## src/rtl/led_pkg.sv

```systemverilog
// Shared encodings for the LED pattern sequencer: FSM states, step direction,
// pattern modes and config-slave register addresses.
package led_pkg;

    typedef enum logic [2:0] {
        ST_IDLE,
        ST_WRITE,
        ST_WAIT,
        ST_STEP,
        ST_CLEAR
    } state_e;

    typedef enum logic {
        DIR_LEFT  = 1'b0,
        DIR_RIGHT = 1'b1
    } dir_e;

    localparam logic [1:0] MODE_STATIC = 2'd0;
    localparam logic [1:0] MODE_BLINK  = 2'd1;
    localparam logic [1:0] MODE_ROTATE = 2'd2;
    localparam logic [1:0] MODE_BOUNCE = 2'd3;

    localparam logic [1:0] CFG_CTRL    = 2'd0;
    localparam logic [1:0] CFG_PERIOD  = 2'd1;
    localparam logic [1:0] CFG_PATTERN = 2'd2;
    localparam logic [1:0] CFG_STATUS  = 2'd3;

endpackage

```

## src/rtl/led_pattern_next.sv

```systemverilog
// Combinational next-pattern function: given the current LED image, the mode
// and the bounce direction, produce the image and direction for the next step.
module led_pattern_next
    import led_pkg::*;
#(
    parameter int DW = 9
) (
    input  logic [1:0]  i_mode,
    input  logic [DW:0] i_cur,
    input  dir_e        i_dir,
    output logic [DW:0] o_cur,
    output dir_e        o_dir
);

    always_comb begin
        // NOTE: every output gets a default first so no path through the case infers a latch.
        o_cur = i_cur;
        o_dir = i_dir;
        case (i_mode)
            MODE_STATIC: o_cur = i_cur;
            MODE_BLINK:  o_cur = ~i_cur;
            MODE_ROTATE: o_cur = {i_cur[DW-1:0], i_cur[DW]};
            MODE_BOUNCE: begin
                // Reverse before a lit end bit would fall off, then shift the other way.
                if (i_dir == DIR_LEFT) begin
                    if (i_cur[DW]) begin
                        o_dir = DIR_RIGHT;
                        o_cur = {1'b0, i_cur[DW:1]};
                    end else begin
                        o_cur = {i_cur[DW-1:0], 1'b0};
                    end
                end else begin
                    if (i_cur[0]) begin
                        o_dir = DIR_LEFT;
                        o_cur = {i_cur[DW-1:0], 1'b0};
                    end else begin
                        o_cur = {1'b0, i_cur[DW:1]};
                    end
                end
            end
            default: o_cur = i_cur;
        endcase
    end

endmodule

```

## src/rtl/led_pattern_sequencer.sv

```systemverilog
// Autonomous LED pattern sequencer: CPU-programmed via cfg_* slave, issues
// single-cycle writes to the LED parallel port once per step period.
module led_pattern_sequencer
    import led_pkg::*;
#(
    parameter int               DW      = 9,
    parameter int               CNT_W   = 26,
    parameter logic [CNT_W-1:0] PER_RST = CNT_W'(50_000_000)
) (
    input  logic        clk,
    input  logic        reset,
    input  logic [1:0]  cfg_address,
    input  logic        cfg_chipselect,
    input  logic        cfg_read,
    input  logic        cfg_write,
    input  logic [31:0] cfg_writedata,
    output logic [31:0] cfg_readdata,
    output logic [1:0]  led_address,
    output logic [3:0]  led_byteenable,
    output logic        led_chipselect,
    output logic        led_write,
    output logic [31:0] led_writedata,
    output logic        busy
);

    state_e           r_state;
    state_e           w_state_next;
    logic             r_en;
    logic [1:0]       r_mode;
    logic [CNT_W-1:0] r_period;
    logic [CNT_W-1:0] r_cnt;
    logic [CNT_W-1:0] w_term;
    logic [DW:0]      r_pattern;
    logic [DW:0]      r_cur;
    logic [DW:0]      w_cur_next;
    dir_e             r_dir;
    dir_e             w_dir_next;
    logic [15:0]      r_steps;
    logic             r_reload;
    logic             w_cfg_wr;
    logic             w_cfg_rd;
    logic [31:0]      w_rdata;

    assign w_cfg_wr = cfg_chipselect & cfg_write;
    assign w_cfg_rd = cfg_chipselect & cfg_read;
    assign w_term   = (r_period == '0) ? '0 : r_period - CNT_W'(1);

    always_ff @(posedge clk) begin
        if (reset) begin
            // NOTE: sequential state uses <= so every register samples pre-edge values.
            r_en      <= 1'b0;
            r_mode    <= MODE_STATIC;
            r_period  <= PER_RST;
            r_pattern <= '0;
        end else if (w_cfg_wr) begin
            case (cfg_address)
                CFG_CTRL: begin
                    r_en   <= cfg_writedata[0];
                    r_mode <= cfg_writedata[2:1];
                end
                CFG_PERIOD:  r_period  <= cfg_writedata[CNT_W-1:0];
                CFG_PATTERN: r_pattern <= cfg_writedata[DW:0];
                default: ;
            endcase
        end
    end

    always_comb begin
        w_rdata = '0;
        case (cfg_address)
            CFG_CTRL:    w_rdata = {29'd0, r_mode, r_en};
            CFG_PERIOD:  w_rdata = 32'(r_period);
            CFG_PATTERN: w_rdata = 32'(r_pattern);
            CFG_STATUS:  w_rdata = {r_steps, 15'd0, busy};
            default:     w_rdata = '0;
        endcase
    end

    always_ff @(posedge clk) begin
        if (reset) begin
            cfg_readdata <= '0;
        end else if (w_cfg_rd) begin
            cfg_readdata <= w_rdata;
        end
    end

    always_ff @(posedge clk) begin
        if (reset) begin
            r_state <= ST_IDLE;
        end else begin
            r_state <= w_state_next;
        end
    end

    always_comb begin
        w_state_next = r_state;
        case (r_state)
            ST_IDLE:  if (r_en) w_state_next = ST_WRITE;
            ST_WRITE: w_state_next = r_en ? ST_WAIT : ST_CLEAR;
            ST_WAIT: begin
                // Compare with >= so a shortened PERIOD ends the wait at once.
                if (!r_en)                w_state_next = ST_CLEAR;
                else if (r_cnt >= w_term) w_state_next = ST_STEP;
            end
            ST_STEP:  w_state_next = r_en ? ST_WRITE : ST_CLEAR;
            ST_CLEAR: w_state_next = ST_IDLE;
            default:  w_state_next = ST_IDLE;
        endcase
    end

    led_pattern_next #(.DW(DW)) u_next (
        .i_mode (r_mode),
        .i_cur  (r_cur),
        .i_dir  (r_dir),
        .o_cur  (w_cur_next),
        .o_dir  (w_dir_next)
    );

    always_ff @(posedge clk) begin
        if (reset) begin
            r_cur   <= '0;
            r_dir   <= DIR_LEFT;
            r_cnt   <= '0;
            r_steps <= '0;
        end else begin
            case (r_state)
                ST_IDLE: begin
                    if (r_en) begin
                        r_cur <= r_pattern;
                        r_dir <= DIR_LEFT;
                    end
                end
                ST_WRITE: begin
                    r_steps <= r_steps + 16'd1;
                    r_cnt   <= '0;
                end
                ST_WAIT: r_cnt <= r_cnt + CNT_W'(1);
                ST_STEP: begin
                    if (r_reload) begin
                        r_cur <= r_pattern;
                        r_dir <= DIR_LEFT;
                    end else begin
                        r_cur <= w_cur_next;
                        r_dir <= w_dir_next;
                    end
                end
                default: ;
            endcase
        end
    end

    // A new PATTERN arriving while busy wins over consumption in the same STEP.
    always_ff @(posedge clk) begin
        if (reset) begin
            r_reload <= 1'b0;
        end else if (w_cfg_wr && cfg_address == CFG_PATTERN && r_state != ST_IDLE) begin
            r_reload <= 1'b1;
        end else if (r_state == ST_STEP || r_state == ST_IDLE) begin
            r_reload <= 1'b0;
        end
    end

    assign led_address    = 2'h0;
    assign led_byteenable = 4'hF;
    assign led_write      = (r_state == ST_WRITE) || (r_state == ST_CLEAR);
    assign led_chipselect = led_write;
    assign led_writedata  = (r_state == ST_WRITE) ? 32'(r_cur) : '0;
    assign busy           = (r_state != ST_IDLE);

endmodule

```

## config.mk

```make
export PLATFORM = ihp-sg13g2
export DESIGN_NAME = led_pattern_sequencer
export DESIGN_NICKNAME = d
export VERILOG_FILES = /design/src/rtl/led_pkg.sv /design/src/rtl/led_pattern_next.sv /design/src/rtl/led_pattern_sequencer.sv
export SDC_FILE = /design/constraint.sdc
export NUM_CORES = 1
export LEC_CHECK = 0
export BUFFER_PORTS_ARGS = -buffer_cell sg13g2_buf_4
export CAP_MARGIN = 0
export CORE_ASPECT_RATIO = 1.25
export CORE_MARGIN = 30
export CORE_UTILIZATION = 46
export DETAILED_ROUTE_END_ITERATION = 16
export PLACE_DENSITY_LB_ADDON = 0.08
export SYNTH_ARGS = -nofsm -noshare
export SYNTH_HDL_FRONTEND = slang
export SYNTH_SLANG_ARGS = --single-unit
```

## constraint.sdc

```tcl
create_clock -name clk -period 3 [get_ports clk]
set_input_delay 0.6 -clock clk [delete_from_list [all_inputs] [get_ports clk]]
set_output_delay 0.6 -clock clk [all_outputs]
set_load 0.05 [all_outputs]
```

==> results of run 1 <==
## power groups by stage
| stage | Clock [mW] | Sequential, mW | Combinational [mW] |
|---|---|---|---|
| after floorplan | 0 | 2.37 | 0.154 |
| after global placement | 0 | 2.36 | 0.233 |
| after detailed placement | 0 | 2.36 | 0.233 |
| after CTS | 2.26 | 2.34 | 0.234 |
| after global routing | 2.35 | 2.34 | 0.262 |
| final | 2.24 | 2.34 | 0.237 |
## cells in the mapped netlist, drive strengths merged
master and instances:
a22oi 31, nand2b 24, nand3b 9, mux4 1, o21ai 68, inv 36
nor4 16, xor2 14, tielo 1, nor2 132, or2 17, tiehi 1
nand3 31, nor3 42, buf 132, nor2b 19, and3 9, nand2 113
or4 3, nand4 22, a21oi 61, a221oi 30, xnor2 18, and4 3
mux2 21, or3 4, and2 19, dfrbpq 128, a21o 11
## layout make-up
cell class              count  area [µm²]  area share [%]
multi-input cells         718        6980            39.4
repair buffers            150        1650            9.29
tie cells                 156        1130            6.39
clock buffers              49        1500            8.49
flip-flops and latches    128        6270            35.4
inverters                  36         196            1.11
## final timing paths
| path | from | end | depth (start not counted) | slack, ns |
|---|---|---|---|---|
| worst max register to register | r_period[3] | r_state[0] | 11 | 0.77 |
| worst min-delay path | r_reload | r_reload | 2 | 0.31 |
| worst min register to register | r_reload | r_reload | 2 | 0.31 |
| worst max-delay path | r_period[3] | r_state[0] | 11 | 0.77 |
## cells in the final DEF (no fill, tap or decap), types with 11 or more instances in the layout
| cell type | n |
|---|---|
| a21o_1 | 11 |
| a21oi_1 | 61 |
| a221oi_1 | 30 |
| a22oi_1 | 31 |
| and2_1 | 19 |
| buf_1 | 73 |
| buf_16 | 16 |
| buf_4 | 77 |
| buf_8 | 33 |
| dfrbpq_1 | 128 |
| inv_1 | 36 |
| mux2_1 | 21 |
| nand2_1 | 113 |
| nand2b_1 | 24 |
| nand3_1 | 31 |
| nand4_1 | 22 |
| nor2_1 | 131 |
| nor2b_1 | 19 |
| nor3_1 | 40 |
| nor4_1 | 11 |
| o21ai_1 | 68 |
| or2_1 | 17 |
| tiehi | 132 |
| tielo | 24 |
| xnor2_1 | 18 |
| xor2_1 | 14 |
## registers in the layout (all words and copies together), names as in the netlist
name	count
r_reload	1
r_cnt	26
r_dir	1
r_steps	16
r_state	3
r_mode	2
cfg_readdata	32
r_cur	10
r_en	1
r_pattern	10
r_period	26
## through the flow
stage | utilization [%] | worst slack, ns | hold WS (ns) | area, µm²
2_1_floorplan | - | 1.32 | 0.286 | 15600
3_3_place_gp | 52.1 | 0.809 | 0.300 | 16200
3_5_place_dp | 52.1 | 0.822 | 0.296 | 16200
4_1_cts | 56.9 | 0.734 | 0.310 | 17700
5_1_grt | 56.9 | 0.581 | 0.325 | 17700
6_report | 56.9 | 0.773 | 0.308 | 17700
## routing by layer
| metal | vias to the layer above | global-route usage, % |
|---|---|---|
| Metal1 | 3832 | - |
| Metal2 | 3205 | 20.0 |
| Metal3 | 151 | 10.9 |
| Metal4 | 0 | 0.102 |
| Metal5 | - | 0 |
## worst max-delay path, cell delays in order, from the launching register on
cell      delay [ns]
dfrbpq_1        0.24
nor4_2          0.32
nand3_1         0.35
buf_1           0.22
buf_1           0.18
o21ai_1         0.12
a22oi_1         0.07
nand3b_1        0.07
nand4_1         0.11
a221oi_1        0.21
o21ai_1         0.11
a21oi_1         0.09
## cell families (layout without fill, tap and decap cells)
kind of cell | count (synthesis) | in the layout | share of synthesized area, %
compound gates | 201 | 201 | 14.4
xor+xnor | 32 | 32 | 3.21
buf+inv | 168 | 235 | 8.41
flops | 128 | 128 | 43.3
mux | 22 | 22 | 2.89
other cells | 2 | 156 | 0.100
simple gates | 463 | 463 | 27.7
==> results.tsv, run 1 <==
stage	metric	value	unit
route	Metal4 routed WL	876	µm
power_and_ir_drop	total chip power	4.81	mW
timing	unrepaired setup endpoints after global routing	no	
placement	post-detail-place hpwl	24.8	mm
power_and_ir_drop	PwrDens	272	mW/mm²
worst_setup_path	CP endpoint kind	flop	
timing	Hold Fails Final Rpt	0	
clock_tree	CTS tree	done	
logic_synthesis	Synth Instances	1016	
placement	placed cells	1188	
clock_tree	PostCTS Resize Cnt	0	
route	Initial DRC Count	498	
outcome	failing checks	fanout limit	
grt	largest net degree at the start of global routing	17	
placement	RePlAce Congestion	0.507	
clock_tree	root buffer cell	buf_8	
floorplan	full die area	0.0565	mm²
logic_synthesis	Synth area leader	dfrbpq_1	
clock_tree	worst skew pair latency	0.37	ns
route	wl on Metal2	17.8	mm
power_and_ir_drop	clock share of power	46.5	%
route	Routed WL per cell	25.5	µm
grt	initial antenna violation count	0	
grt	first-pass GRT wire length	49.2	mm
clock_tree	clock buffer depth	3	
logic_synthesis	Distinct cells, synth	34	
final_layout	post-synthesis to final-layout area growth	22.4	%
floorplan	Die Span Y	258	µm
route	post-route ant nets	0	
logic_synthesis	post-synth top area share	43.3	%
route	drt via density	5.81	
power_and_ir_drop	Logic pwr share	4.9	%
floorplan	Die Wd	219	µm
timing	Finish-stage setup viols	0	
floorplan	Placement Rows	52	
logic_synthesis	number of synthesized register bits	128	
power_and_ir_drop	Pleak	929	nW
route	first-pass iteration count of the detailed router	4	
timing	Slew HR	74.3	%
clock_tree	Inserted Clock Buffers	49	
timing	fin crit period	2.23	ns
grt	Tot GR Track Use	7.50	%
final_layout	Net count, final	1278	
power_and_ir_drop	Flop pwr share	48.6	%
worst_setup_path	critical path arrival	2.46	ns
power_and_ir_drop	maximum VDD drop	5.30	mV
clock_tree	Post CTS Setup Buffer Count	0	
worst_setup_path	Max FO, Critical Path	8	
power_and_ir_drop	Int Power	3.98	mW
clock_tree	Sinks on Clock Net	128	
worst_hold_path	worst hold path type	flop to flop	
route	DR WL Metal3	12.9	mm
run	Max Cap Viol	0	
outcome	status	finished with violations	
timing	pins over their fanout limit	1	
final_layout	share of cells above drive strength 1	10.8	%
floorplan	CORE AREA	0.0311	mm²
timing	Setup TNS	0	ns
route	DR vias	7188	
timing	Max Fclk	449	MHz
logic_synthesis	top post-synthesis cells by area	dfrbpq_1 (43%), nor2_1 (6.6%), buf_1 (5.9%)	
floorplan	initial core utilization	46.5	%
placement	PortBufs	77	
floorplan	num ports	112	
route	top layer in use	Metal4	
clock_tree	hold_buf cts	0	
clock_tree	htree depth	5	
route	DR DRC count	0	
clock_tree	Reg clk slew, reported paths	0.02	ns
floorplan	# Taps	0	
logic_synthesis	Avg Cell Area, Syn	14.3	µm²
power_and_ir_drop	Sw Pwr	0.838	mW
final_layout	Post-Layout Cell Count	1237	
logic_synthesis	Yosys Warn Count	1	
logic_synthesis	post-synthesis sequential area ratio	43.3	%
final_layout	ANT cells	0	
timing	final slew viol count	0	
timing	crit share post-route	74.2	%
final_layout	Fill cells	1763	
grt	gr ovfl total	0	
route	Routed WL	31.5	mm
timing	Clock Skews	0.0104	ns
grt	number of global-route vias before repair	7294	
worst_setup_path	critical path class	flop to flop	
timing	Worst-Margin Slew	0.645	ns
worst_setup_path	crit start category	flop	
logic_synthesis	synthesized cell area	0.0145	mm²
worst_setup_path	Critical Path RT	3.24	ns
power_and_ir_drop	sw frac	17.4	%
(Power assumes the default switching activity.)
==> inputs of run 2 (changes only) <==
==> constraint.sdc (replaced) <==
create_clock -name clk -period 1.8 [get_ports clk]
set_input_delay 0.36 -clock clk [delete_from_list [all_inputs] [get_ports clk]]
set_output_delay 0.36 -clock clk [all_outputs]
set_load 0.05 [all_outputs]
==> results.tsv, run 2 (synthesis gave the netlist of run 1 again) <==
stage	metric	value	unit
route	DR vias	7409	
timing	crit share post-route	96.5	%
route	first-pass iteration count of the detailed router	4	
floorplan	full die area	0.0565	mm²
worst_setup_path	CP endpoint kind	flop	
final_layout	most common cell after layout, fill and taps aside	buf_1	
clock_tree	root buffer cell	buf_8	
worst_setup_path	R2R Setup Slk	0.06	ns
worst_setup_path	Critical Path RT	2.04	ns
power_and_ir_drop	maximum VDD drop	6.14	mV
power_and_ir_drop	PwrDens	433	mW/mm²
timing	final worst setup slack	0.0630	ns
timing	Hold Fails Final Rpt	0	
timing	Slew HR	85.8	%
final_layout	Largest regs	cfg_readdata: 32 flops, r_cnt: 26 flops, r_period: 26 flops	
worst_setup_path	critical path class	flop to flop	
floorplan	Die Span Y	258	µm
route	post-route ant nets	0	
placement	RePlAce Congestion	0.507	
placement	Place WS	-0.0139	ns
worst_setup_path	slowest CP cell	dfrbpq_1	
floorplan	initial core utilization	46.5	%
timing	Max Fclk	576	MHz
floorplan	num ports	112	
final_layout	sequential cell area	0.00628	mm²
final_layout	ANT cells	0	
clock_tree	clock buffer depth	3	
final_layout	Largest register FFs	32	
route	DR DRC count	0	
floorplan	Die Wd	219	µm
worst_hold_path	Hold Startpoint	cfg_writedata[24]	
power_and_ir_drop	Pleak	877	nW
clock_tree	Reg clk slew, reported paths	0.02	ns
power_and_ir_drop	Flop pwr share	48.6	%
route	Initial DRC Count	327	
timing	pins over their fanout limit	1	
grt	number of global-route vias before repair	7400	
worst_setup_path	WP buf/inv	3	
outcome	status	finished with violations	
placement	post-detail-place hpwl	25.7	mm
final_layout	Fill cells	1761	
worst_hold_path	Endpoint, Worst Hold	r_period[24]	
floorplan	CORE AREA	0.0311	mm²
grt	Tot GR Track Use	7.60	%
worst_setup_path	reg2reg start	r_period[1]	
worst_setup_path	Worst path top cell family by delay	simple AND/OR/NAND/NOR gates	
grt	largest net degree at the start of global routing	17	
timing	Worst-Margin Slew	0.356	ns
power_and_ir_drop	Sw Pwr	1.37	mW
power_and_ir_drop	total chip power	8.02	mW
grt	gr ovfl total	0	
run	Max Cap Viol	0	
clock_tree	CTS tree	done	
floorplan	# Taps	0	
timing	unrepaired setup endpoints after global routing	yes	
final_layout	Net count, final	1366	
power_and_ir_drop	Int Power	6.64	mW
worst_setup_path	crit-path most repeated cell	nand4_1	
worst_setup_path	Largest stage delay, worst path	0.21	ns
final_layout	most frequent cells in the layout	buf_1 (139), tiehi (132), nor2_1 (128)	
clock_tree	worst skew pair latency	0.38	ns
worst_setup_path	R2R cell count	12	
worst_setup_path	endpoint of the worst-slack reg-to-reg timing path	r_state[0]	
placement	placed cells	1267	
clock_tree	Sinks on Clock Net	128	
route	Routed WL	32.1	mm
floorplan	Placement Rows	52	
worst_hold_path	Worst Hold Depth	3	
timing	Clock Skews	0.0159	ns
clock_tree	hold_buf cts	0	
timing	fin crit period	1.74	ns
clock_tree	Inserted Clock Buffers	49	
final_layout	share of cells above drive strength 1	13.1	%
final_layout	multi-input logic area	0.00706	mm²
worst_hold_path	worst hold path type	primary input to flop	
route	drt via density	5.59	
power_and_ir_drop	Logic pwr share	5.2	%
placement	PortBufs	77	
power_and_ir_drop	sw frac	17.1	%
final_layout	Post-Layout Cell Count	1325	
worst_setup_path	CP Cell Sequence	nor4_2 > buf_2 > buf_1 > and3_1 > buf_2 > nand4_1 > nand4_1 > a22oi_1 > nand4_1 > a221oi_1 > o21ai_1 > a21oi_1	
timing	Finish-stage setup viols	0	
power_and_ir_drop	clock share of power	46.2	%
final_layout	post-synthesis to final-layout area growth	27.9	%
timing	final slew viol count	0	
worst_setup_path	crit start category	flop	
outcome	failing checks	fanout limit	
grt	initial antenna violation count	0	
worst_setup_path	critical path arrival	1.98	ns
route	Routed WL per cell	24.2	µm
clock_tree	htree depth	5	
worst_setup_path	Max FO, Critical Path	6	
final_layout	Largest Register	cfg_readdata	
grt	first-pass GRT wire length	49.8	mm
run 2: cell count changes in the layout (fill, tap and decap cells not counted), moves of 4 or more:
cell and delta:
buf_1 +66, buf_2 +18, buf_4 +4, nor4_1 -4, nor4_2 +4
run 2: area by class of cell:
class | count | area share, %
repair buffers | 238 | 12.7
inverters | 36 | 1.06
multi-input cells | 718 | 38.1
clock buffers | 49 | 8.12
flip-flops and latches | 128 | 33.9
tie cells | 156 | 6.11
run 2: power by group through the flow:
stage,combinational [mW],clock [mW],sequential [mW]
2_1_floorplan,0.257,0,3.94
3_3_place_gp,0.405,0,3.92
5_1_grt,0.460,3.89,3.90
6_report,0.418,3.70,3.90
4_1_cts,0.409,3.75,3.89
3_5_place_dp,0.406,0,3.92
run 2: worst reg2reg max path, stage delays in order (launching register included):
cell	delay [ns]
dfrbpq_1	0.21
nor4_2	0.06
buf_2	0.10
buf_1	0.08
and3_1	0.14
buf_2	0.14
nand4_1	0.06
nand4_1	0.21
a22oi_1	0.15
nand4_1	0.13
a221oi_1	0.14
o21ai_1	0.12
a21oi_1	0.08
run 2: how the worst max path moves through the flow:
stage / end / depth (start not counted) / startpoint
after floorplan: r_state[0] / 11 / r_period[3]
after CTS: r_state[0] / 11 / r_period[3]
after detailed placement: r_state[0] / 10 / r_period[3]
final: r_state[0] / 12 / r_period[1]
after global routing: r_state[0] / 12 / r_period[3]
after global placement: r_state[0] / 10 / r_period[0]
run 2: what timing repair did:
item,CTS,global route
gates cloned,0,0
pin swaps,4,14
setup buffers,3,6
endpoints found under the setup margin,9,16
gates resized for setup,6,16
run 2: stage by stage:
stage	hold WS [ns]	util [%]	TNS [ns]	cell area, µm²
2_1_floorplan	0.286	-	0	15600
3_3_place_gp	0.299	54.1	-0.0302	16800
3_5_place_dp	0.304	54.1	-0.0139	16800
4_1_cts	0.126	59.1	0	18400
5_1_grt	0.115	59.5	-0.0657	18500
6_report	0.163	59.5	0	18500
run 2: metal layers:
layer	up-vias	GRT usage [%]	wire length, µm
Metal4	0	0.0391	634
Metal1	4001	-	-
Metal5	-	0	0
Metal3	123	11.1	13100
Metal2	3285	20.4	18400
==> inputs of run 3 (changes only) <==
--- a/config.mk
+++ b/config.mk
@@ -5,6 +5,7 @@
 export SDC_FILE = /design/constraint.sdc
 export NUM_CORES = 1
 export LEC_CHECK = 0
+export ABC_AREA = 1
 export BUFFER_PORTS_ARGS = -buffer_cell sg13g2_buf_4
 export CAP_MARGIN = 0
 export CORE_ASPECT_RATIO = 1.25
==> results.tsv, run 3 <==
stage	metric	value	unit
outcome	status	finished with violations	
outcome	failing checks	fanout limit, setup timing	
final_layout	Largest Register	cfg_readdata	
route	DR vias	7070	
power_and_ir_drop	sw frac	17.7	%
worst_setup_path	Critical Path RT	2.05	ns
clock_tree	worst skew pair latency	0.37	ns
route	first-pass iteration count of the detailed router	5	
power_and_ir_drop	clock share of power	45.4	%
floorplan	Die Wd	210	µm
clock_tree	root buffer cell	buf_8	
route	Routed WL per cell	23.4	µm
logic_synthesis	Synth area leader	dfrbpq_1	
power_and_ir_drop	total chip power	8.12	mW
timing	fin crit period	2.00	ns
final_layout	most common cell after layout, fill and taps aside	buf_1	
logic_synthesis	synthesized cell area	0.0130	mm²
floorplan	initial core utilization	46.8	%
timing	Slew HR	87.1	%
worst_setup_path	WP buf/inv	2	
clock_tree	hold_buf cts	0	
floorplan	full die area	0.0521	mm²
logic_synthesis	number of synthesized register bits	128	
final_layout	Net count, final	1346	
timing	crit share post-route	111	%
route	DR WL Metal3	12.8	mm
route	post-route ant nets	0	
clock_tree	htree depth	5	
grt	first-pass GRT wire length	46.7	mm
final_layout	ANT cells	0	
final_layout	Largest regs	cfg_readdata: 32 flops, r_cnt: 26 flops, r_period: 26 flops	
timing	pins over their fanout limit	1	
floorplan	Die Span Y	248	µm
logic_synthesis	Synth Instances	943	
timing	final slew viol count	0	
worst_setup_path	Worst Setup SP	r_period[0]	
run	Max Cap Viol	0	
timing	Finish-stage setup viols	1	
route	Initial DRC Count	413	
route	wl on Metal2	16.4	mm
worst_setup_path	reg2reg start	r_period[0]	
final_layout	post-synthesis to final-layout area growth	34.9	%
timing	Hold Fails Final Rpt	0	
clock_tree	clock buffer depth	3	
power_and_ir_drop	Flop pwr share	48.3	%
timing	Worst-Margin Slew	0.323	ns
logic_synthesis	count leader, synth	nand2_1	
logic_synthesis	synth cell count leaders	nand2_1 (134), dfrbpq_1 (128), inv_1 (120)	
final_layout	Largest register FFs	32	
worst_setup_path	critical path arrival	2.25	ns
route	Metal4 routed WL	1.30	mm
final_layout	sequential cell area	0.00628	mm²
logic_synthesis	top post-synthesis cells by area	dfrbpq_1 (48%), nand2_1 (7.5%), a21oi_1 (7.1%)	
worst_setup_path	CP Cell Sequence	nor2_2 > nand3_1 > nor3_2 > nand4_1 > buf_2 > nor3_2 > nand4_1 > buf_4 > nand3_1 > nand2_2 > nor2b_2 > nand2_2 > nor2b_2 > nand2_2 > nand2_2 > nand2_2 > nand2_2 > nand2_2 > nand2_2 > nand2_2 > nor2b_2	
route	Routed WL	30.5	mm
worst_hold_path	Hold Startpoint	cfg_writedata[8]	
final_layout	share of cells above drive strength 1	16.3	%
placement	post-detail-place hpwl	24.5	mm
final_layout	most frequent cells in the layout	buf_1 (133), tiehi (132), dfrbpq_1 (123)	
logic_synthesis	prevailing post-synth register cell	dfrbpq_1	
final_layout	multi-input logic area	0.00561	mm²
worst_setup_path	Largest stage delay, worst path	0.18	ns
placement	placed inst area	0.0157	mm²
worst_setup_path	Max FO, Critical Path	8	
route	drt via density	5.42	
logic_synthesis	post-synthesis sequential area ratio	48.4	%
power_and_ir_drop	Logic pwr share	6.4	%
worst_hold_path	worst hold path type	primary input to flop	
route	DR DRC count	0	
logic_synthesis	Avg Cell Area, Syn	13.8	µm²
grt	initial antenna violation count	0	
logic_synthesis	Distinct cells, synth	29	
power_and_ir_drop	maximum VDD drop	12.6	mV
placement	PortBufs	77	
clock_tree	Sinks on Clock Net	128	
floorplan	Placement Rows	49	
timing	Fin Hold WS	0.170	ns
worst_setup_path	crit-path most repeated cell	nand2_2	
placement	RePlAce Congestion	0.531	
logic_synthesis	Yosys Warn Count	1	
floorplan	# Taps	0	
floorplan	CORE AREA	0.0277	mm²
grt	number of global-route vias before repair	7087	
power_and_ir_drop	PwrDens	464	mW/mm²
final_layout	Fill cells	1559	
logic_synthesis	post-synth top area share	48.4	%
floorplan	num ports	112	
grt	gr ovfl total	0	
timing	Max Fclk	500	MHz
grt	largest net degree at the start of global routing	17	
power_and_ir_drop	Sw Pwr	1.44	mW
worst_setup_path	CP endpoint kind	flop	
clock_tree	Reg clk slew, reported paths	0.02	ns
power_and_ir_drop	Pleak	724	nW
timing	final worst setup slack	-0.202	ns
worst_setup_path	Worst path top cell family by delay	simple AND/OR/NAND/NOR gates	
worst_setup_path	critical path class	flop to flop	
clock_tree	CTS tree	done	
grt	Tot GR Track Use	7.78	%
final_layout	Post-Layout Inst Area	0.0175	mm²
clock_tree	Inserted Clock Buffers	49	
power_and_ir_drop	Int Power	6.68	mW
worst_setup_path	slowest CP cell	dfrbpq_2	
worst_setup_path	crit start category	flop	
timing	unrepaired setup endpoints after global routing	yes	
timing	Clock Skews	0.00784	ns
-- run 3: final cells by class --
class | count | share of cell area [%]
sequential | 128 | 35.9
tie | 156 | 6.47
timing repair buffer | 227 | 12.9
inverter | 124 | 4.05
multi-input combinational | 621 | 32.1
clock buffer | 49 | 8.60
-- run 3: what timing repair did --
| item | 4_1_cts | 5_1_grt |
|---|---|---|
| endpoints found under the hold margin | 0 | 0 |
| gates cloned | 0 | 0 |
| gates resized for setup | 20 | 23 |
| setup buffers | 1 | 14 |
| setup endpoints to repair | 7 | 14 |
| pin swaps | 5 | 13 |
-- run 3: path summary, 6_finish.rpt --
check / endpoint / slack (ns) / depth (start not counted)
min reg2reg: cfg_readdata[3] / 0.30 / 2
max: r_state[0] / -0.20 / 21
max reg2reg: r_state[0] / -0.20 / 21
min: r_period[8] / 0.17 / 3
-- run 3: kinds of logic after synthesis --
| group | share of synthesized area [%] |
|---|---|
| AND/OR/NAND/NOR | 23.5 |
| AO/OA/AOI/OAI | 17.6 |
| buffers and inverters | 9.30 |
| flip-flops | 48.4 |
| XOR/XNOR | 1.12 |
| other | 0.112 |
-- run 3: per-stage QoR --
stage / cells / setup TNS (ns) / utilization, % / setup slack, ns
floorplan: 1097 / -0.271 / - / -0.271
global placement: 1242 / -0.312 / 56.7 / -0.104
detailed placement: 1242 / -0.322 / 56.7 / -0.134
CTS: 1291 / -0.154 / 62.4 / -0.147
global route: 1305 / -0.593 / 63.1 / -0.361
finish: 1305 / -0.202 / 63.1 / -0.202
-- run 3: power by group through the flow --
stage               Clock [mW]  Combinational, mW  Sequential (mW)
floorplan                    0              0.310             3.97
global placement             0              0.498             3.95
detailed placement           0              0.503             3.95
CTS                       3.73              0.507             3.92
global route              3.89              0.574             3.93
finish                    3.69              0.517             3.92
-- run 3: worst min-delay path, stage by stage --
cell and delay [ns]:
buf_4 0.06, inv_1 0.03, a21oi_1 0.05
-- run 3: layer usage --
metal / up-vias / part of all wire (%) / track usage (%)
Metal5: - / 0 / 0
Metal3: 181 / 42 / 11.5
Metal1: 3796 / - / -
Metal4: 0 / 4.3 / 0.327
Metal2: 3093 / 54 / 20.2
